Note: the PDK is modified. The flow below ran on IHP SG13G2 with a modified .lib file, in which the cells' delays, pin capacitances and power were randomly rescaled. The results are therefore not those of the original IHP SG13G2. The other PDK files (.lef, .gds, wire RC) are unchanged.

--- src/rtl/common_types_pkg.sv ---
// Shared type definitions for the execute stage.
// Holds the state encoding of the iterative multiply controller.
package common_types_pkg;

    typedef enum logic [1:0] {
        IDLE,
        CALC,
        FIX,
        DONE
    } mult_state_t;

endpackage

--- src/rtl/mult_ctrl.sv ---
// Iterative shift-add multiply controller for the execute stage.
// Consumes BITS_PER_CYCLE multiplier bits per cycle, exits early, and stalls the pipeline meanwhile.
module mult_ctrl
    import common_types_pkg::*;
#(
    parameter int BITS_PER_CYCLE = 2
) (
    input  logic        CLK,
    input  logic        nRST,
    input  logic        start,
    input  logic        flush,
    input  logic [31:0] a,
    input  logic [31:0] b,
    input  logic        signed_a,
    input  logic        signed_b,
    input  logic        half,
    output logic        stall,
    output logic        done,
    output logic [31:0] result
);

    localparam int K = BITS_PER_CYCLE;
    localparam int N = 32 / BITS_PER_CYCLE;

    mult_state_t state, next_state;

    logic [63:0] mcand;
    logic [63:0] acc;
    logic [63:0] partial;
    logic [63:0] product;
    logic [31:0] mplier;
    logic [31:0] mplier_shifted;
    logic [31:0] mag_a;
    logic [31:0] mag_b;
    logic [5:0]  count;
    logic        neg;
    logic        half_q;
    logic        neg_a;
    logic        neg_b;
    logic        neg_in;
    logic        accept;
    logic        calc_last;

    // Sign-magnitude split: the loop works on magnitudes, the sign is reapplied in FIX.
    always_comb begin
        neg_a  = signed_a & a[31];
        neg_b  = signed_b & b[31];
        mag_a  = neg_a ? (~a + 32'd1) : a;
        mag_b  = neg_b ? (~b + 32'd1) : b;
        neg_in = neg_a ^ neg_b;
    end

    always_comb begin
        partial = '0;
        for (int i = 0; i < K; i++) begin
            if (mplier[i]) begin
                partial = partial + (mcand << i);
            end
        end
    end

    assign accept         = (state == IDLE) && start && !flush;
    assign mplier_shifted = mplier >> K;
    assign calc_last      = (mplier_shifted == '0) || (count == 6'(N - 1));
    assign product        = neg ? (~acc + 64'd1) : acc;

    always_ff @(posedge CLK) begin
        if (!nRST) begin
            state <= IDLE;
        end else begin
            state <= next_state;
        end
    end

    always_comb begin
        next_state = state;
        stall      = 1'b0;
        done       = 1'b0;
        case (state)
            IDLE: begin
                stall = accept;
                if (accept) begin
                    next_state = CALC;
                end
            end
            CALC: begin
                stall = 1'b1;
                if (calc_last) begin
                    next_state = FIX;
                end
            end
            FIX: begin
                stall      = 1'b1;
                next_state = DONE;
            end
            DONE: begin
                done       = 1'b1;
                next_state = IDLE;
            end
            default: next_state = IDLE;
        endcase
        if (flush) begin
            next_state = IDLE;
        end
    end

    // Datapath is frozen under flush so an aborted operation never touches result.
    always_ff @(posedge CLK) begin
        if (!nRST) begin
            mcand  <= '0;
            mplier <= '0;
            acc    <= '0;
            count  <= '0;
            neg    <= 1'b0;
            half_q <= 1'b0;
            result <= '0;
        end else if (!flush) begin
            case (state)
                IDLE: begin
                    if (start) begin
                        mcand  <= {32'd0, mag_a};
                        mplier <= mag_b;
                        neg    <= neg_in;
                        half_q <= half;
                        count  <= '0;
                        acc    <= '0;
                    end
                end
                CALC: begin
                    acc    <= acc + partial;
                    mcand  <= mcand << K;
                    mplier <= mplier_shifted;
                    count  <= count + 6'd1;
                end
                FIX: begin
                    result <= half_q ? product[63:32] : product[31:0];
                end
                default: ;
            endcase
        end
    end

endmodule

--- config.mk ---
export PLATFORM = ihp-sg13g2
export DESIGN_NAME = mult_ctrl
export DESIGN_NICKNAME = d
export VERILOG_FILES = /design/src/rtl/common_types_pkg.sv /design/src/rtl/mult_ctrl.sv
export SDC_FILE = /design/constraint.sdc
export NUM_CORES = 1
export LEC_CHECK = 0
export BUFFER_PORTS_ARGS = -buffer_cell sg13g2_buf_2
export CAP_MARGIN = 20
export CORE_UTILIZATION = 56
export DETAILED_ROUTE_END_ITERATION = 8
export LIB_FILES = /design/modified/sg13g2_stdcell_typ_1p20V_25C.lib
export PLACE_DENSITY = 0.76
export SLEW_MARGIN = 30
export SYNTH_ARGS = -nofsm -noshare
export SYNTH_HDL_FRONTEND = slang
export SYNTH_SLANG_ARGS = --single-unit
--- constraint.sdc ---
create_clock -name CLK -period 2.6 [get_ports CLK]
set_input_delay 0.52 -clock CLK [delete_from_list [all_inputs] [get_ports CLK]]
set_output_delay 0.52 -clock CLK [all_outputs]
set_load 0.005 [all_outputs]
--- ihp-sg13g2_excerpts/config.mk ---
# Excerpt of ihp-sg13g2/config.mk
# The design's config.mk overrides what is set with ?=.
export DONT_USE_CELLS += \
sg13g2_lgcp_1 \
sg13g2_sighold \
sg13g2_slgcp_1 \
sg13g2_dfrbp_2
export IO_PLACER_V ?= Metal2
export IO_PLACER_H ?= Metal3
export CORE_MARGIN ?= 17.5
export PLACE_DENSITY ?= 0.65
export MIN_ROUTING_LAYER    ?= Metal2
export MAX_ROUTING_LAYER    ?= Metal5
--- ihp-sg13g2_excerpts/tech.lef ---
# Excerpt of ihp-sg13g2/lef/sg13g2_tech.lef
LAYER Metal2
  TYPE ROUTING ;
  DIRECTION VERTICAL ;
  PITCH 0.48 ;
  WIDTH 0.20 ;
END Metal2
LAYER Metal3
  TYPE ROUTING ;
  DIRECTION HORIZONTAL ;
  PITCH 0.42 ;
  WIDTH 0.20 ;
END Metal3
LAYER Metal4
  TYPE ROUTING ;
  DIRECTION VERTICAL ;
  PITCH 0.48 ;
  WIDTH 0.20 ;
END Metal4
LAYER Metal5
  TYPE ROUTING ;
  DIRECTION HORIZONTAL ;
  PITCH 0.42 ;
  WIDTH 0.20 ;
END Metal5
# Excerpt of ihp-sg13g2/lef/sg13g2_stdcell.lef
SITE CoreSite
  CLASS CORE ;
  SIZE 0.48 BY 3.78 ;
END CoreSite
--- ihp-sg13g2_excerpts/setRC.tcl ---
# Excerpt of ihp-sg13g2/setRC.tcl
# Resistance in kohm and capacitance in pF, per um of wire. Final timing uses extracted values instead.
set_layer_rc -layer Metal2 -resistance 2.53519E-03 -capacitance 1.69121E-04
set_layer_rc -layer Metal3 -resistance 1.54329E-03 -capacitance 1.82832E-04
set_layer_rc -layer Metal4 -resistance 6.31424E-04 -capacitance 1.66454E-04
set_layer_rc -layer Metal5 -resistance 6.84051E-04 -capacitance 8.57431E-05
set_wire_rc -signal -resistance 2.07259E-03 -capacitance 1.73072E-04
set_wire_rc -clock -resistance 2.48603E-03 -capacitance 1.44812E-04
--- ihp-sg13g2_excerpts/modified/cells.lib ---
/* modified .lib: these are not the original PDK's values */
/* An excerpt, not the whole library; the values are the modified ones that the flow read. Cells:
   for some kinds of gate, the type with the most instances after synthesis (run 1). It also covers
   part of the worst setup path after synthesis (run 1). Delay tables are given for some arcs of
   that path, cut to the rows and columns near its slews and loads. Of an arc's conditions, only
   those that set its delay on the path are kept. The other tables are samples, cut to their first
   index points. Other cells, attributes and tables are omitted. */
/* /design/modified/sg13g2_stdcell_typ_1p20V_25C.lib (modified) */
library (sg13g2_stdcell_typ_1p20V_25C) {
  delay_model : table_lookup;
  capacitive_load_unit (1,pf);
  leakage_power_unit : "1pW";
  time_unit : "1ns";
  voltage_unit : "1V";
  input_threshold_pct_fall : 50;
  input_threshold_pct_rise : 50;
  nom_voltage : 1.2;
  output_threshold_pct_fall : 50;
  output_threshold_pct_rise : 50;
  slew_lower_threshold_pct_fall : 20;
  slew_lower_threshold_pct_rise : 20;
  slew_upper_threshold_pct_fall : 80;
  slew_upper_threshold_pct_rise : 80;
  power_lut_template (POWER_7x7ds1) {
    variable_1 : input_transition_time;
    variable_2 : total_output_net_capacitance;
  }
  lu_table_template (TIMING_DELAY_7x7ds1) {
    variable_1 : input_net_transition;
    variable_2 : total_output_net_capacitance;
  }
  power_lut_template (passive_POWER_7x1ds1) {
    variable_1 : input_transition_time;
  }
  cell (sg13g2_a21oi_1) {
    area : 9.072;
    cell_leakage_power : 124.78;
    pin (Y) {
      direction : "output";
      function : "!((A1*A2)+B1)";
      max_capacitance : 0.3;
      timing () {
        related_pin : "A1";
        timing_sense : negative_unate;
        timing_type : combinational;
        cell_fall (TIMING_DELAY_7x7ds1) {
          index_1 ("0.0186, 0.0966");
          index_2 ("0.001, 0.0234, 0.039");
          values ( \
            "0.021718, 0.0738524, 0.109067", \
            "0.0377479, 0.0969579, 0.13249" \
          );
        }
      }
    }
    pin (A1) {
      direction : "input";
      capacitance : 0.00277281;
      rise_capacitance : 0.00274705;
      fall_capacitance : 0.00279857;
    }
    pin (A2) {
      direction : "input";
      capacitance : 0.00280553;
      rise_capacitance : 0.00284815;
      fall_capacitance : 0.00276291;
    }
    pin (B1) {
      direction : "input";
      capacitance : 0.00264803;
      rise_capacitance : 0.0027129;
      fall_capacitance : 0.00258317;
    }
  }
  cell (sg13g2_and2_1) {
    area : 9.072;
    cell_leakage_power : 172.013;
    pin (X) {
      direction : "output";
      function : "(A*B)";
      max_capacitance : 0.3;
      timing () {
        related_pin : "B";
        timing_sense : positive_unate;
        timing_type : combinational;
        cell_rise (TIMING_DELAY_7x7ds1) {
          index_1 ("0.0186, 0.0966, 0.174");
          index_2 ("0.001, 0.0234");
          values ( \
            "0.0425186, 0.0838242", \
            "0.0610692, 0.102848", \
            "0.073716, 0.116214" \
          );
        }
      }
    }
    pin (A) {
      direction : "input";
      capacitance : 0.00277139;
      rise_capacitance : 0.00277336;
      fall_capacitance : 0.00276941;
    }
    pin (B) {
      direction : "input";
      capacitance : 0.00276437;
      rise_capacitance : 0.00282256;
      fall_capacitance : 0.00270619;
    }
  }
  cell (sg13g2_buf_1) {
    area : 7.2576;
    cell_leakage_power : 152.237;
    pin (X) {
      direction : "output";
      function : "A";
      max_capacitance : 0.3;
    }
    pin (A) {
      direction : "input";
      capacitance : 0.00212759;
      rise_capacitance : 0.00215517;
      fall_capacitance : 0.00210001;
    }
  }
  cell (sg13g2_buf_8) {
    area : 23.5872;
    pin (X) {
      direction : "output";
      function : "A";
      max_capacitance : 2.4;
      timing () {
        related_pin : "A";
        timing_sense : positive_unate;
        timing_type : combinational;
        cell_rise (TIMING_DELAY_7x7ds1) {
          index_1 ("0.0186, 0.0966, 0.174");
          index_2 ("0.001, 0.1872");
          values ( \
            "0.0430202, 0.0991075", \
            "0.0721324, 0.129125", \
            "0.0910725, 0.149577" \
          );
        }
      }
    }
    pin (A) {
      direction : "input";
      capacitance : 0.00805183;
      rise_capacitance : 0.00818632;
      fall_capacitance : 0.00791736;
    }
  }
  cell (sg13g2_dfrbpq_1) {
    area : 48.9888;
    cell_leakage_power : 1041.45;
    pin (Q) {
      direction : "output";
      function : "IQ";
      max_capacitance : 0.3;
      timing () {
        related_pin : "CLK";
        timing_sense : non_unate;
        timing_type : rising_edge;
        cell_rise (TIMING_DELAY_7x7ds1) {
          index_1 ("0.0186, 0.0966");
          index_2 ("0.001, 0.0234");
          values ( \
            "0.10004, 0.141796", \
            "0.124085, 0.166209" \
          );
        }
      }
    }
    pin (CLK) {
      direction : "input";
      capacitance : 0.00268659;
      rise_capacitance : 0.00288027;
      fall_capacitance : 0.00246063;
      internal_power () {
        rise_power (passive_POWER_7x1ds1) {
          index_1 ("0.0186, 0.0966, 0.174");
          values ( \
            "0.019111, 0.0184427, 0.0184883" \
          );
        }
      }
    }
    pin (D) {
      direction : "input";
      capacitance : 0.00137703;
      rise_capacitance : 0.00136724;
      fall_capacitance : 0.00138683;
    }
    pin (RESET_B) {
      direction : "input";
      capacitance : 0.00493406;
      rise_capacitance : 0.00494369;
      fall_capacitance : 0.00492603;
    }
    ff (IQ,IQN) {
      clear : "RESET_B'";
      clocked_on : "CLK";
      next_state : "D";
    }
  }
  cell (sg13g2_inv_1) {
    area : 5.4432;
    cell_leakage_power : 128.527;
    pin (Y) {
      direction : "output";
      function : "!(A)";
      max_capacitance : 0.3;
      timing () {
        related_pin : "A";
        timing_sense : negative_unate;
        timing_type : combinational;
        cell_rise (TIMING_DELAY_7x7ds1) {
          index_1 ("0.0186, 0.0966, 0.174");
          index_2 ("0.001, 0.0234, 0.039");
          values ( \
            "0.0141896, 0.0585789, 0.0884145", \
            "0.027485, 0.0878915, 0.118916", \
            "0.0341269, 0.111111, 0.145754" \
          );
        }
      }
    }
    pin (A) {
      direction : "input";
      capacitance : 0.00246601;
      rise_capacitance : 0.00251051;
      fall_capacitance : 0.00242151;
    }
  }
  cell (sg13g2_mux2_1) {
    area : 18.144;
    cell_leakage_power : 268.51;
    pin (X) {
      direction : "output";
      function : "(!S*A0)+(S*A1)";
      max_capacitance : 0.3;
      timing () {
        related_pin : "S";
        timing_sense : negative_unate;
        timing_type : combinational;
        when : "(A0 * !A1)";
        cell_fall (TIMING_DELAY_7x7ds1) {
          index_1 ("0.0186, 0.0966");
          index_2 ("0.001, 0.0234");
          values ( \
            "0.126132, 0.186262", \
            "0.156513, 0.216577" \
          );
        }
      }
    }
    pin (A0) {
      direction : "input";
      capacitance : 0.00272494;
      rise_capacitance : 0.00276655;
      fall_capacitance : 0.00268332;
    }
    pin (A1) {
      direction : "input";
      capacitance : 0.00282692;
      rise_capacitance : 0.00286836;
      fall_capacitance : 0.00278547;
    }
    pin (S) {
      direction : "input";
      capacitance : 0.0049493;
      rise_capacitance : 0.00499466;
      fall_capacitance : 0.00490395;
    }
  }
  cell (sg13g2_nand2_1) {
    area : 7.2576;
    cell_leakage_power : 108.057;
    pin (Y) {
      direction : "output";
      function : "!(A*B)";
      max_capacitance : 0.3;
      internal_power () {
        related_pin : "B";
        rise_power (POWER_7x7ds1) {
          index_1 ("0.0186, 0.0966");
          index_2 ("0.001, 0.0234");
          values ( \
            "0.00257032, 0.00276473", \
            "0.00236931, 0.00258536" \
          );
        }
      }
    }
    pin (A) {
      direction : "input";
      capacitance : 0.00337654;
      rise_capacitance : 0.00342534;
      fall_capacitance : 0.00332774;
    }
    pin (B) {
      direction : "input";
      capacitance : 0.0034844;
      rise_capacitance : 0.00362236;
      fall_capacitance : 0.00334643;
    }
  }
  cell (sg13g2_nand4_1) {
    area : 10.8864;
    pin (Y) {
      direction : "output";
      function : "!(A*B*C*D)";
      max_capacitance : 0.3;
      timing () {
        related_pin : "C";
        timing_sense : negative_unate;
        timing_type : combinational;
        cell_fall (TIMING_DELAY_7x7ds1) {
          index_1 ("0.0186, 0.0966");
          index_2 ("0.001, 0.0234, 0.039");
          values ( \
            "0.0625599, 0.20312, 0.299901", \
            "0.0828236, 0.226811, 0.323921" \
          );
        }
      }
    }
    pin (A) {
      direction : "input";
      capacitance : 0.00335911;
      rise_capacitance : 0.00339589;
      fall_capacitance : 0.00332231;
    }
    pin (B) {
      direction : "input";
      capacitance : 0.0035221;
      rise_capacitance : 0.00363517;
      fall_capacitance : 0.00340902;
    }
    pin (C) {
      direction : "input";
      capacitance : 0.00354401;
      rise_capacitance : 0.00367195;
      fall_capacitance : 0.00341607;
    }
    pin (D) {
      direction : "input";
      capacitance : 0.00350923;
      rise_capacitance : 0.00365189;
      fall_capacitance : 0.00336658;
    }
  }
  cell (sg13g2_nor2_1) {
    area : 7.2576;
    cell_leakage_power : 94.5328;
    pin (Y) {
      direction : "output";
      function : "!(A+B)";
      max_capacitance : 0.3;
    }
    pin (A) {
      direction : "input";
      capacitance : 0.00276702;
      rise_capacitance : 0.00274108;
      fall_capacitance : 0.00279295;
    }
    pin (B) {
      direction : "input";
      capacitance : 0.00265634;
      rise_capacitance : 0.00272342;
      fall_capacitance : 0.00258926;
    }
  }
  cell (sg13g2_nor2b_2) {
    area : 12.7008;
    pin (Y) {
      direction : "output";
      function : "!(A+!B_N)";
      max_capacitance : 0.6;
      timing () {
        related_pin : "B_N";
        timing_sense : positive_unate;
        timing_type : combinational;
        cell_rise (TIMING_DELAY_7x7ds1) {
          index_1 ("0.0186, 0.0966");
          index_2 ("0.001, 0.0468");
          values ( \
            "0.0612747, 0.166906", \
            "0.0909355, 0.196659" \
          );
        }
      }
    }
    pin (A) {
      direction : "input";
      capacitance : 0.0051612;
      rise_capacitance : 0.00530346;
      fall_capacitance : 0.00501895;
    }
    pin (B_N) {
      direction : "input";
      capacitance : 0.00243923;
      rise_capacitance : 0.00247977;
      fall_capacitance : 0.00239869;
    }
  }
  cell (sg13g2_o21ai_1) {
    area : 9.072;
    cell_leakage_power : 188.694;
    pin (Y) {
      direction : "output";
      function : "!((A1+A2)*B1)";
      max_capacitance : 0.3;
      timing () {
        related_pin : "A2";
        timing_sense : negative_unate;
        timing_type : combinational;
        cell_rise (TIMING_DELAY_7x7ds1) {
          index_1 ("0.0186, 0.0966, 0.174");
          index_2 ("0.001, 0.0234, 0.039");
          values ( \
            "0.0321661, 0.119, 0.178055", \
            "0.0483436, 0.138596, 0.197844", \
            "0.0596981, 0.157737, 0.217226" \
          );
        }
      }
      internal_power () {
        related_pin : "B1";
        rise_power (POWER_7x7ds1) {
          index_1 ("0.0186, 0.0966, 0.174");
          index_2 ("0.001, 0.0234");
          values ( \
            "0.00293444, 0.0038243", \
            "0.00266869, 0.00341533", \
            "0.00292561, 0.00316469" \
          );
        }
      }
    }
    pin (A1) {
      direction : "input";
      capacitance : 0.00276467;
      rise_capacitance : 0.00284063;
      fall_capacitance : 0.00268871;
    }
    pin (A2) {
      direction : "input";
      capacitance : 0.00273929;
      rise_capacitance : 0.00289258;
      fall_capacitance : 0.002586;
    }
    pin (B1) {
      direction : "input";
      capacitance : 0.0026319;
      rise_capacitance : 0.00270569;
      fall_capacitance : 0.0025581;
    }
  }
  cell (sg13g2_or2_1) {
    area : 9.072;
    cell_leakage_power : 187.279;
    pin (X) {
      direction : "output";
      function : "(A+B)";
      max_capacitance : 0.3;
    }
    pin (A) {
      direction : "input";
      capacitance : 0.00271563;
      rise_capacitance : 0.00270523;
      fall_capacitance : 0.00272601;
    }
    pin (B) {
      direction : "input";
      capacitance : 0.00252683;
      rise_capacitance : 0.00258386;
      fall_capacitance : 0.0024698;
    }
  }
  cell (sg13g2_or2_2) {
    area : 10.8864;
    pin (X) {
      direction : "output";
      function : "(A+B)";
      max_capacitance : 0.6;
      timing () {
        related_pin : "A";
        timing_sense : positive_unate;
        timing_type : combinational;
        cell_rise (TIMING_DELAY_7x7ds1) {
          index_1 ("0.0186, 0.0966");
          index_2 ("0.001, 0.0468, 0.078");
          values ( \
            "0.0446069, 0.0925853, 0.121833", \
            "0.0724417, 0.120935, 0.150172" \
          );
        }
      }
    }
    pin (A) {
      direction : "input";
      capacitance : 0.0027017;
      rise_capacitance : 0.00268881;
      fall_capacitance : 0.0027146;
    }
    pin (B) {
      direction : "input";
      capacitance : 0.00251199;
      rise_capacitance : 0.00256963;
      fall_capacitance : 0.00245434;
    }
  }
  cell (sg13g2_tiehi) {
    area : 7.2576;
    cell_leakage_power : 112.648;
    pin (L_HI) {
      direction : "output";
      function : "1";
    }
  }
  cell (sg13g2_xnor2_1) {
    area : 14.5152;
    cell_leakage_power : 356.424;
    pin (Y) {
      direction : "output";
      function : "!(A^B)";
      max_capacitance : 0.3;
      timing () {
        related_pin : "B";
        timing_sense : positive_unate;
        timing_type : combinational;
        when : "A";
        cell_rise (TIMING_DELAY_7x7ds1) {
          index_1 ("0.0186, 0.0966");
          index_2 ("0.001, 0.0234");
          values ( \
            "0.0449275, 0.0890314", \
            "0.0662185, 0.111317" \
          );
        }
      }
    }
    pin (A) {
      direction : "input";
      capacitance : 0.00573423;
      rise_capacitance : 0.00576808;
      fall_capacitance : 0.00570037;
    }
    pin (B) {
      direction : "input";
      capacitance : 0.00519008;
      rise_capacitance : 0.0052118;
      fall_capacitance : 0.00516835;
    }
  }
}
The following results are with the modified .lib, not the original.
======== Word-level counts from Yosys, hierarchy flattened ========
Index checks and enable logic that the tools add are counted.
word-level totals
  flip-flop bits (word level) ............. 202
  word-level logic and storage cells ...... 61
cells by class
  $add $sub $neg .......................... 6
  equality and inequality tests ........... 7
  muxes and demuxes ....................... 19
  bitwise logic cells ..................... 8
  reductions and logical operators ........ 13
operator list
  cell                                            count
  two-way mux 64 bit                              5
  one-hot mux 64 bit (2 select lines)             2
  adder 64 bit                                    2
  two-way mux 32 bit                              4
  adder 32 x 1 -> 32 bit (second input constant)  2
  adder 64 x 1 -> 64 bit (second input constant)  1
  NOT 32 bit                                      2
  NOT 64 bit                                      1
  one-hot mux 32 bit (2 select lines)             1
  zero test 32 bit                                1
  one-hot mux 6 bit (2 select lines)              1
  one-hot mux 2 bit (4 select lines)              1
  adder 6 x 1 -> 6 bit (second input constant)    1
  == test 6 x 4 -> 1 bit (second input constant)  1
  two-way mux 6 bit                               1
  inequality test 2 bit (second input constant)   3
  AND reduction 3 bit                             2
  == test 2 bit (second input constant)           2
  two-way mux 2 bit                               2
  AND reduction 2 bit                             2
  OR reduction 2 bit                              2
  bitwise AND 1 bit                               2
  == test 2 x 1 -> 1 bit (second input constant)  1
  logical AND 1 bit                               2
  8 further kinds                                 9

======== Depth between registers and ports, before layout ========
Gate-level depths: netlist (run 1).
  depth in word-level cells ............... 5
  gate-level depth with buffers ........... 41
  gate-level depth less buffers ........... 29

======== Worst setup path after synthesis (run 1) ========
No wires, ideal clock.
  path kind ............................... reg-to-reg
  start point ............................. register mcand[5]
  end point ............................... register acc[62]
  arrival ................................. 2560 ps
  data required time ...................... 2525 ps
  path slack .............................. -35 ps
  cell stages (with the launch flop) ...... 41
  cells stage by stage .................... dfrbpq_1 -> buf_8 -> and2_1 -> a22oi_1 -> buf_8 -> a21o_2 -> buf_8 -> a221oi_1 -> buf_2 -> or2_2 -> buf_8 -> nand4_1 -> buf_4 -> and3_2 -> buf_4 -> nand3b_1 -> buf_4 -> and3_1 -> [5 not listed] -> nor4_2 -> or4_1 -> buf_8 -> o21ai_1 -> nand3_1 -> a21o_1 -> buf_4 -> a21oi_1 -> o21ai_1 -> nor2b_2 -> a22oi_1 -> a21o_1 -> a21oi_2 -> o21ai_1 -> a21oi_1 -> xnor2_1 -> mux2_1 -> a21oi_1
on the way
  word-level cells in the longest chain between the ends .. 5
ends and longest elaborated chain
  what                                   line              RTL
  start, declared                        mult_ctrl.sv:27   logic [63:0] mcand;
  start signal, assigned                 mult_ctrl.sv:121  mcand <= {32'd0, mag_a};
  start signal, assigned                 mult_ctrl.sv:131  mcand <= mcand << K;
  two-way mux 64 bit                     mult_ctrl.sv:56   if (mplier[i]) begin
  adder 64 bit                           mult_ctrl.sv:57   partial = partial + (mcand << i);
  two-way mux 64 bit *                   mult_ctrl.sv:56
  adder 64 bit *                         mult_ctrl.sv:130  acc <= acc + partial;
  one-hot mux 64 bit (2 select lines) *  mult_ctrl.sv:118  case (state)
  end signal, assigned                   mult_ctrl.sv:130
  end, declared                          mult_ctrl.sv:28   logic [63:0] acc;
Mark *: on every way between the ends. The rest lies on a longest branch, timed or not.
A chain may end at the register's enable or synchronous reset.

======== Final worst setup path (run 1) ========
  start point ............................. register mplier[0]
  end point ............................... register acc[63]
on the way
  word-level cells in the longest chain between the ends .. 5
ends and longest elaborated chain
  what                                   line              RTL
  start, declared                        mult_ctrl.sv:31   logic [31:0] mplier;
  start signal, assigned                 mult_ctrl.sv:122  mplier <= mag_b;
  start signal, assigned                 mult_ctrl.sv:132  mplier <= mplier_shifted;
  two-way mux 64 bit *                   mult_ctrl.sv:56
  adder 64 bit                           mult_ctrl.sv:57
  two-way mux 64 bit *                   mult_ctrl.sv:56
  adder 64 bit *                         mult_ctrl.sv:130
  one-hot mux 64 bit (2 select lines) *  mult_ctrl.sv:118
Marked as above.

======== Use of the excerpt's cells after synthesis (run 1) ========
cells by type
  library cell      count  area (um2)
  nand2_1           452    3280.4
  nor2_1            435    3157.1
  o21ai_1           434    3937.2
  a21oi_1           343    3111.7
  buf_1             302    2191.8
  dfrbpq_1          202    9895.7
  xnor2_1           147    2133.7
  inv_1             112    609.6
  and2_1            95     861.8
  nand4_1           49     533.4
  or2_1             48     435.5
  mux2_1            38     689.5
  buf_8             37     872.7
  nor2b_2           5      63.5
  or2_2             2      21.8
  tiehi             1      7.3
  other types (28)  1087   12513.5
  total             3789   44316.3

======== Slew, load and delay along the worst setup path after synthesis (run 1) ========
No wires, ideal clock.
start of the path
  path kind ............................... reg-to-reg
  launch clock arrival .................... 0.0000 ns
arc by arc
  library cell     arc     edges       input transition (ns)  load (pF)  cell delay (ns)
  dfrbpq_1         CLK->Q  rise->rise  0.0000                 0.0082     0.1077
  buf_8            A->X    rise->rise  0.0286                 0.0256     0.0542
  and2_1           B->X    rise->rise  0.0206                 0.0056     0.0515
  a22oi_1          B1->Y   rise->fall  0.0226                 0.0079     0.0383
  buf_8            A->X    fall->fall  0.0391                 0.0115     0.0589
  a21o_2           A2->X   fall->fall  0.0160                 0.0079     0.0750
  buf_8            A->X    fall->fall  0.0210                 0.0165     0.0536
  a221oi_1         A2->Y   fall->rise  0.0169                 0.0025     0.0722
  buf_2            A->X    rise->rise  0.0562                 0.0109     0.0688
  or2_2            A->X    rise->rise  0.0274                 0.0082     0.0553
  buf_8            A->X    rise->rise  0.0210                 0.0261     0.0515
  nand4_1          C->Y    rise->fall  0.0205                 0.0033     0.0777
  [17 not listed]  -       -           -                      -          -
  buf_4            A->X    rise->rise  0.0172                 0.0114     0.0606
  a21oi_1          A1->Y   rise->fall  0.0223                 0.0052     0.0323
  o21ai_1          A2->Y   fall->rise  0.0289                 0.0025     0.0401
  nor2b_2          B_N->Y  rise->rise  0.0347                 0.0082     0.0839
  a22oi_1          A1->Y   rise->fall  0.0432                 0.0025     0.0337
  a21o_1           A2->X   fall->fall  0.0268                 0.0054     0.0641
  a21oi_2          A1->Y   fall->rise  0.0190                 0.0080     0.0351
  o21ai_1          A1->Y   rise->fall  0.0333                 0.0028     0.0325
  a21oi_1          A2->Y   fall->rise  0.0210                 0.0052     0.0443
  xnor2_1          B->Y    rise->rise  0.0390                 0.0050     0.0584
  mux2_1           S->X    rise->fall  0.0491                 0.0028     0.1428
  a21oi_1          A1->Y   fall->rise  0.0318                 0.0014     0.0294
at the end point
  arrival ................................. 2.5601 ns
  data required time ...................... 2.5248 ns
  path slack .............................. -0.0353 ns

The following results are with the modified .lib, not the original.
==> run_results.csv, run 1 <==
group,metric,value,unit
worst_hold_path,min_to,"count[5]",
synth,avgSynthCellArea,11.7,um2
cts,clk_pin_slew,0.02,ns
setup_path,cpPeakStageDelay,0.16,ns
pwr,p_clk_share,26.1,%
job,drv_cap,0,
outcome,violations,"setup timing",
worst_hold_path,whs_path_depth,2,
floorplan,initial_core_util,56.4,%
placed_design,hpwl,79.5,mm
final_layout,syn2layout_area_growth,11.0,%
setup_path,rr_endpoint,"acc[63]",
setup_path,r2r_cells,32,
final_layout,num-fill-cells,4464,
pwr,ir_drop,9310,uV
global_route,antenna_found_initial,0,
placed_design,pre_cts_slack,-0.147,ns
setup_path,worst_ep_required_time,2.72,ns
synth,syn_inst,3789,
sta,clock_skew,0.00796,ns
sta,tightest_slew,0.479,ns
cts,cts.path.max_buffers,3,
route,drt_iter0_markers,1761,
placed_design,dp.cells,4274,
setup_path,cp_slowest_cell,"mux2_1",
final_layout,multiInputGateArea,29100,um2
route,wl_per_cell,22.3,um
sta,fmax,374,MHz
cts,cts_sinks,202,
pwr,pwr_density_cell,235,nW/um2
sta,setup_viol_count_final,5,
sta,hold_viol_final,0,
pwr,power,0.0116,W
cts,holdBufCountCts,0,
final_layout,diodes,0,
placed_design,placed_cell_area,47000,um2
pwr,p_sw,0.00159,W
final_layout,final_cells,4373,
pwr,switching_share,13.8,%
sta,fin_hold_ws,0.174,ns
pwr,combPwrFrac,9.0,%
route,postRouteAntennaNets,0,
placed_design,place.gp.congestion,0.539,
worst_hold_path,hold_start,"count[5]",
global_route,grt_pass1_vias,25600,
pwr,p_int,0.00996,W
sta,layout_min_cycle_time,2.67,ns
worst_hold_path,hold_class,"flip-flop to flip-flop",
setup_path,worst_path_most_repeated_cell,"o21ai_1",
floorplan,num_rows,74,
setup_path,reg2reg_slack,-0.07,ns
setup_path,rr_startpoint,"mplier[0]",
setup_path,criticalPathCategory,"flip-flop to flip-flop",
setup_path,critPathMaxFanout,8,
floorplan,die_y,316,um
setup_path,cp-end-kind,"flip-flop",
sta,setup_ws,-0.0743,ns
synth,seq_area_frac_synth,22.3,%
cts,root_buffer,"buf_16",
final_layout,drive_gt1_share,7.41,%
synth,synth.ff_latch_count,202,
global_route,grt_pass1_wl,155,mm
floorplan,die_w,316,um
sta,fin_crit_sh,103,%
sta,relSlewSlack,80.9,%
setup_path,cp.arrival,2.79,ns
cts,clk_latency,0.19,ns
sta,rsz0062_at_grt,"true",
route,first_pass_iters,5,
synth,ys_warn_count,1,
synth,synth.distinct_cells,44,
setup_path,cp-start-kind,"flip-flop",
floorplan,io_pins,105,
floorplan,tapCellCount,0,
global_route,grtUsageTotal,12.5,%
cts,cts_inserted_buffers,31,
pwr,leakagePower,3630,nW
floorplan,die_area,100000,um2
final_layout,fin_area,49200,um2
route,vias_per_cell,6.17,
sta,slew_violations,0,
route,wl,97.6,mm
global_route,grt_overflow,0,
floorplan,core,78500,um2
global_route,grt_max_degree,9,
sta,drv_fanout,0,
placed_design,port-buffer-count,104,
route,drc_errors,0,
cts,htreeDepth,2,
outcome,outcome,"finished, violations left",
cts,cts_tree,"built",
final_layout,fin_nets,4442,
pwr,seqPwrFrac,64.9,%
final_layout,regArea,9900,um2
synth,synth.cell_area,44300,um2
route,vias,27000,
## worst max-delay path: cells and delay by family (launching register included)
kind,cells,cell delay (ns)
AO/OA/AOI/OAI,20,1.35
buffers and inverters,4,0.27
flip-flops,1,0.13
multiplexers,1,0.16
AND/OR/NAND/NOR,7,0.70
## worst max-delay path by stage
| stage | from | endpoint | depth (start not counted) |
|---|---|---|---|
| 2_1_floorplan | mcand[5] | acc[62] | 40 |
| 3_3_place_gp | a[0] | mcand[30] | 28 |
| 3_5_place_dp | mplier[0] | acc[62] | 33 |
| 4_1_cts | mplier[0] | acc[62] | 35 |
| 5_1_grt | mplier[0] | acc[63] | 34 |
| 6_report | mplier[0] | acc[63] | 32 |
## cell usage after synthesis (all sizes together)
library cell  count  share of area [%]
xor2             84                2.8
tiehi             1              0.016
a21o             68                2.0
dfrbpq          202                 22
mux2             38                1.6
a22oi           156                3.8
and4             20               0.66
nand4            49                1.2
and3             21               0.60
nand3b           48                1.4
nor3            100                2.3
and2             97                2.0
nor2            441                7.3
nand3           129                2.6
or3              21               0.60
nor4             44                1.3
nand2b           92                2.0
or2              50                1.0
a221oi           55                1.8
a21oi           350                7.3
inv             116                1.4
buf             478                 11
nor2b            68                1.4
o21ai           434                8.9
nand2           470                7.8
xnor2           147                4.8
or4              10               0.33
## state kept, by name, summed over array words and instances (netlist names)
| name | cells |
|---|---|
| mplier | 32 |
| acc | 64 |
| state | 2 |
| result | 32 |
| half_q | 1 |
| count | 6 |
| mcand | 64 |
| neg | 1 |
## power by group through the flow
stage                     registers, W  clock network (W)  logic [W]
after global placement         0.00753                  0   0.000996
after floorplan                0.00750                  0   0.000827
after global routing           0.00750            0.00316    0.00114
after CTS                      0.00749            0.00303    0.00101
final                          0.00749            0.00301    0.00105
after detailed placement       0.00754                  0    0.00101
## timing repair
item / CTS / global route
setup endpoints to repair: 6 / 24
pin swaps: 29 / 52
setup buffers: 30 / 40
endpoints found under the hold margin: 0 / 0
gates resized for setup: 11 / 41
## kinds of logic (layout without fill, tap and decap cells)
group	after synthesis	count (layout)	share of synthesized area (%)
AO/OA/AOI/OAI	1063	1063	23.7
other	1	202	0.0164
flip-flops	202	202	22.3
XOR/XNOR	231	231	7.57
AND/OR/NAND/NOR	1660	1660	32.5
multiplexers	38	38	1.56
buffers and inverters	594	977	12.3
## layer usage
layer | global-route usage, % | routed length [um]
Metal5 | 0 | 117
Metal4 | 0.376 | 5640
Metal3 | 21.4 | 46100
Metal2 | 28.9 | 45700
## through the flow
stage / TNS (ns) / utilization (%)
2_1_floorplan: 0 / -
3_3_place_gp: -0.00786 / 59.8
3_5_place_dp: -0.525 / 59.8
4_1_cts: -0.0107 / 62.1
5_1_grt: -1.78 / 62.6
6_report: -0.274 / 62.6
## final cells by class
class                   instances  area share [%]
multi-input cells            2992            59.1
flip-flops and latches        202            20.1
repair buffers                826            13.3
clock buffers                  34            3.13
tie cells                     202            2.98
inverters                     116            1.31
clock inverters                 1          0.0111
## placed cells by master (no fill, tap or decap), types with 6 or more instances in the layout
cell type / n
a21oi_2: 11
nand3b_1: 48
nand4_1: 49
nand2_1: 450
nor4_1: 35
nor2b_1: 62
and2_1: 94
nor2b_2: 6
or4_1: 10
buf_16: 35
a22oi_1: 156
o21ai_1: 434
or2_1: 48
buf_1: 638
and4_1: 20
a21o_1: 67
buf_8: 12
and3_1: 19
nand2_2: 20
xor2_1: 84
or3_1: 21
nand3_1: 129
nand2b_2: 11
inv_1: 113
a221oi_1: 55
nor2_2: 9
nor3_2: 19
buf_2: 171
xnor2_1: 147
a21oi_1: 339
nor2_1: 432
nand2b_1: 81
dfrbpq_1: 197
tiehi: 202
mux2_1: 38
nor3_1: 81
nor4_2: 9
Power figures use the tool's default switching activity.
==> run 2, diff against run 1 <==
--- a/config.mk
+++ b/config.mk
@@ -7,10 +7,13 @@
 export LEC_CHECK = 0
 export BUFFER_PORTS_ARGS = -buffer_cell sg13g2_buf_2
 export CAP_MARGIN = 20
-export CORE_UTILIZATION = 56
+export CELL_PAD_IN_SITES_DETAIL_PLACEMENT = 1
+export CELL_PAD_IN_SITES_GLOBAL_PLACEMENT = 1
+export CORE_UTILIZATION = 45
 export DETAILED_ROUTE_END_ITERATION = 8
 export LIB_FILES = /design/modified/sg13g2_stdcell_typ_1p20V_25C.lib
-export PLACE_DENSITY = 0.76
+export MAX_ROUTING_LAYER = Metal4
+export PLACE_DENSITY_LB_ADDON = 0.1
 export SLEW_MARGIN = 30
 export SYNTH_ARGS = -nofsm -noshare
 export SYNTH_HDL_FRONTEND = slang
The following results are with the modified .lib, not the original.
==> run_results.csv, run 2 (synthesis results as in run 1) <==
group,metric,value,unit
outcome,outcome,"finished, violations left",
outcome,violations,"setup timing",
final_layout,fin_nets,4760,
setup_path,criticalPathCategory,"flip-flop to flip-flop",
pwr,leakagePower,4510,nW
floorplan,die_w,349,um
sta,setup_viol_count_final,9,
route,wl_metal2,66.5,mm
route,postRouteAntennaNets,0,
setup_path,rr_startpoint,"mcand[14]",
global_route,grt_max_degree,9,
setup_path,cp_slowest_cell,"nand4_1",
route,vias_per_cell,6.22,
sta,slew_violations,0,
final_layout,mostFrequentLayoutCells,"buf_1, nand2_1, o21ai_1, nor2_1, a21oi_1",
sta,relSlewSlack,75.9,%
setup_path,critPathMaxFanout,6,
floorplan,die_y,349,um
placed_design,port-buffer-count,104,
final_layout,regArea,9910,um2
cts,cts_tree,"built",
setup_path,rr_endpoint,"acc[33]",
sta,hold_viol_final,0,
global_route,grt_pass1_vias,29200,
setup_path,cp-start-kind,"flip-flop",
route,vias,29200,
setup_path,cpPeakStageDelay,0.22,ns
setup_path,r2r_cells,38,
cts,cts_inserted_buffers,31,
sta,tightest_slew,0.603,ns
final_layout,syn2layout_area_growth,17.8,%
final_layout,num-fill-cells,7697,
cts,holdBufCountCts,0,
global_route,grt_overflow,0,
cts,clk_latency,0.20,ns
floorplan,num_rows,82,
cts,root_buffer,"buf_16",
final_layout,drive_gt1_share,9.32,%
setup_path,cp-end-kind,"flip-flop",
floorplan,die_area,122000,um2
route,first_pass_iters,5,
placed_design,place.gp.congestion,0.675,
sta,rsz0062_at_grt,"true",
sta,setup_tns,-1.32,ns
final_layout,fin_area,52200,um2
route,metal4_wirelength,6.44,mm
cts,cts.path.max_buffers,3,
final_layout,reg_top3,"acc: 64 flops, mcand: 64 flops",
sta,layout_min_cycle_time,2.88,ns
sta,fmax,347,MHz
route,top_layer,"Metal4",
final_layout,multiInputGateArea,29300,um2
final_layout,diodes,0,
sta,drv_fanout,0,
route,drc_errors,0,
route,route.metal3.wl,55.9,mm
global_route,antenna_found_initial,0,
placed_design,hpwl,106,mm
setup_path,reg2reg_slack,-0.28,ns
worst_hold_path,hold_class,"flip-flop to flip-flop",
floorplan,tapCellCount,0,
global_route,grt_pass1_wl,198,mm
sta,setup_ws,-0.283,ns
floorplan,core,97200,um2
sta,fin_crit_sh,111,%
route,wl,129,mm
setup_path,worst_ep_required_time,2.71,ns
setup_path,worst_path_most_repeated_cell,"buf_1",
route,drt_iter0_markers,1824,
route,wl_per_cell,27.5,um
pwr,ir_drop,9690,uV
job,drv_cap,0,
setup_path,cp.arrival,2.99,ns
final_layout,mostFrequentLayoutCell,"buf_1",
cts,clk_pin_slew,0.02,ns
floorplan,initial_core_util,45.6,%
global_route,grtUsageTotal,18.3,%
sta,fin_hold_ws,0.183,ns
setup_path,worstSetupStartpoint,"mcand[14]",
placed_design,pre_cts_slack,-0.218,ns
cts,cts_sinks,202,
placed_design,placed_cell_area,49400,um2
setup_path,crit_end,"acc[33]",
cts,htreeDepth,2,
sta,clock_skew,0.00740,ns
pwr,pwr_density_cell,224,nW/um2
floorplan,io_pins,105,
run 2: cell count changes in the layout (fill, tap and decap cells not counted), moves of 6 or more:
| cell | before | now |
|---|---|---|
| a21oi_1 | 339 | 329 |
| a21oi_2 | 11 | 21 |
| buf_1 | 638 | 890 |
| buf_2 | 171 | 201 |
| buf_4 | 4 | 14 |
| buf_8 | 12 | 39 |
| nor2_1 | 432 | 421 |
| nor2_2 | 9 | 20 |
| nor2b_1 | 62 | 55 |
| nor2b_2 | 6 | 13 |
| nor3_1 | 81 | 75 |
| nor3_2 | 19 | 25 |
run 2: routing by layer:
layer	vias to the layer above	global-route usage (%)
Metal5	-	-
Metal4	0	0.612
Metal3	946	20.8
Metal2	13600	32.7
Metal1	14700	-
run 2: where the power goes:
part,internal [W],switching [W]
Clock,0.00200,0.00101
Combinational,0.000518,0.000663
Sequential,0.00744,0.0000573
run 2: repair_timing:
action | CTS | global route
pin swaps | 34 | 94
setup endpoints to repair | 9 | 32
setup buffers | 40 | 75
resized for setup | 33 | 81
run 2: per-stage QoR:
step,instances,utilization [%],power [W]
2_1_floorplan,3990,-,0.00832
3_3_place_gp,4558,50.9,0.00862
3_5_place_dp,4558,50.9,0.00867
4_1_cts,4633,52.9,0.0117
5_1_grt,4691,53.7,0.0120
6_report,4691,53.7,0.0117
run 2: how the worst min path moves through the flow:
stage          startpoint         end  cells past startpoint  slack, ns
5_1_grt         result[1]   result[1]                      2       0.19
2_1_floorplan    count[5]    count[5]                      2       0.16
4_1_cts        result[11]  result[11]                      2       0.19
6_report       result[10]  result[10]                      2       0.18
3_3_place_gp     count[5]    count[5]                      2       0.17
3_5_place_dp   result[11]  result[11]                      2       0.18
run 2: final cells by class:
cell class	count	area share, %
multi-input combinational	2992	56.1
inverter	116	1.24
tie	202	2.81
clock buffer	33	2.87
clock inverter	2	0.0347
timing repair buffer	1144	18.0
sequential	202	19.0
run 2: worst max-delay path: cells and delay by family (launching register included):
family          cells  cell delay, ns
simple gates        8            0.65
flops               1            0.15
xor+xnor            1            0.12
buf+inv            19            1.20
compound gates     10            0.71
==> run 3, diff against run 2 <==
--- a/config.mk
+++ b/config.mk
@@ -14,6 +14,7 @@
 export LIB_FILES = /design/modified/sg13g2_stdcell_typ_1p20V_25C.lib
 export MAX_ROUTING_LAYER = Metal4
 export PLACE_DENSITY_LB_ADDON = 0.1
+export SETUP_SLACK_MARGIN = 0.2
 export SLEW_MARGIN = 30
 export SYNTH_ARGS = -nofsm -noshare
 export SYNTH_HDL_FRONTEND = slang
The following results are with the modified .lib, not the original.
==> run_results.csv, run 3 (synthesis results as in run 1) <==
group,metric,value,unit
global_route,grt_overflow,0,
route,vias_per_cell,6.28,
setup_path,worstSetupStartpoint,"acc[1]",
final_layout,diodes,0,
final_layout,syn2layout_area_growth,22.5,%
cts,cts.path.max_buffers,3,
cts,clk_pin_slew,0.02,ns
floorplan,io_pins,105,
floorplan,initial_core_util,45.6,%
route,wl_per_cell,28.1,um
final_layout,reg_top3,"acc: 64 flops, mcand: 64 flops",
global_route,grt_max_degree,9,
outcome,outcome,"finished, violations left",
job,drv_cap,0,
sta,fin_crit_sh,121,%
pwr,seqPwrFrac,63.7,%
sta,tightest_slew,0.593,ns
pwr,leakagePower,4250,nW
sta,setup_tns,-5.67,ns
final_layout,fin_nets,4945,
pwr,ir_drop,18400,uV
setup_path,reg2reg_slack,-0.55,ns
sta,clock_skew,0.0124,ns
route,vias,30600,
worst_hold_path,hold_class,"flip-flop to flip-flop",
sta,rsz0062_at_grt,"true",
route,first_pass_iters,5,
final_layout,drive_gt1_share,11.6,%
pwr,p_sw,0.00177,W
setup_path,worst_path_most_repeated_cell,"buf_1",
pwr,p_int,0.00999,W
sta,hold_viol_final,0,
floorplan,tapCellCount,0,
global_route,grt_pass1_wl,203,mm
cts,holdBufCountCts,0,
floorplan,die_w,349,um
setup_path,cp.arrival,3.27,ns
setup_path,cp-start-kind,"flip-flop",
global_route,grtUsageTotal,18.8,%
outcome,violations,"setup timing",
route,drc_errors,0,
worst_hold_path,whs_path_depth,2,
global_route,grt_pass1_vias,30100,
sta,drv_fanout,0,
setup_path,cpPeakStageDelay,0.17,ns
sta,setup_viol_count_final,30,
global_route,antenna_found_initial,0,
final_layout,fin_area,54300,um2
pwr,combPwrFrac,10.5,%
route,drt_iter0_markers,1910,
cts,root_buffer,"buf_16",
placed_design,placed_cell_area,49400,um2
sta,setup_ws,-0.548,ns
placed_design,place.gp.congestion,0.677,
setup_path,cp_slowest_cell,"nor4_2",
placed_design,hpwl,105,mm
setup_path,criticalPathCategory,"flip-flop to flip-flop",
cts,cts_inserted_buffers,31,
cts,cts_tree,"built",
cts,clk_latency,0.20,ns
route,postRouteAntennaNets,0,
floorplan,core,97200,um2
floorplan,die_area,122000,um2
setup_path,r2r_cells,49,
pwr,switching_share,15.0,%
worst_hold_path,min_to,"count[5]",
sta,relSlewSlack,76.3,%
route,wl,137,mm
sta,layout_min_cycle_time,3.15,ns
placed_design,port-buffer-count,104,
floorplan,num_rows,82,
sta,fin_hold_ws,0.179,ns
worst_hold_path,hold_start,"count[5]",
pwr,p_clk_share,25.8,%
setup_path,cp-end-kind,"flip-flop",
setup_path,critPathMaxFanout,2,
pwr,pwr_density_cell,217,nW/um2
sta,fmax,318,MHz
setup_path,worst_ep_required_time,2.72,ns
setup_path,rr_startpoint,"acc[1]",
cts,cts_sinks,202,
sta,slew_violations,0,
setup_path,rr_endpoint,"result[19]",
floorplan,die_y,349,um
cts,htreeDepth,2,
final_layout,mostFrequentLayoutCells,"buf_1, nand2_1, o21ai_1, nor2_1, a21oi_1",
final_layout,mostFrequentLayoutCell,"buf_1",
-- run 3: power by group through the flow --
stage / combinational [W] / clock, W / sequential, W
after detailed placement: 0.00111 / 0 / 0.00754
after global routing: 0.00135 / 0.00318 / 0.00750
after floorplan: 0.000828 / 0 / 0.00750
after global placement: 0.00107 / 0 / 0.00753
final: 0.00124 / 0.00304 / 0.00749
after CTS: 0.00115 / 0.00305 / 0.00749
-- run 3: critical path, delay by kind of cell, from the launching register on --
family	cells	cell delay, ns
buffers and inverters	34	1.90
AND/OR/NAND/NOR	12	0.94
flip-flops	1	0.12
AO/OA/AOI/OAI	2	0.05
XOR/XNOR	1	0.07
-- run 3: cell type report --
| class | instances | area, um2 |
|---|---|---|
| Sequential cell | 202 | 9900 |
| Clock buffer | 33 | 1500 |
| Tie cell | 202 | 1470 |
| Multi-Input combinational cell | 2992 | 29600 |
| Clock inverter | 2 | 18.1 |
| Inverter | 116 | 650 |
| Fill cell | 7632 | 42900 |
| Timing Repair Buffer | 1329 | 11100 |
-- run 3: through the flow --
step                util (%)  std cells  setup slack (ns)  power (W)
floorplan                  -       3990            0.0512    0.00832
global placement        50.9       4559           -0.0740    0.00861
detailed placement      50.9       4559            -0.186    0.00865
CTS                     53.9       4750            -0.166     0.0117
global route            55.9       4876            -0.705     0.0120
finish                  55.9       4876            -0.548     0.0118
-- run 3: per-layer routing --
metal	wire, um	part of all wire [%]	up-vias	track usage, %
Metal2	69100	50	14500	33.1
Metal1	-	-	15000	-
Metal3	59400	43	1171	21.7
Metal5	0	0	-	-
Metal4	8610	6.3	0	0.896
-- run 3: repair_timing --
| item | in CTS | in global routing |
|---|---|---|
| setup buffers | 156 | 126 |
| pin swaps | 71 | 128 |
| endpoints found under the setup margin | 28 | 65 |
| resized for setup | 60 | 201 |
-- run 3: worst max path at each step --
stage	endpoint	depth (start not counted)
6_report	result[19]	49
3_3_place_gp	acc[62]	32
3_5_place_dp	acc[63]	36
4_1_cts	acc[63]	33
5_1_grt	result[19]	49
2_1_floorplan	acc[62]	40
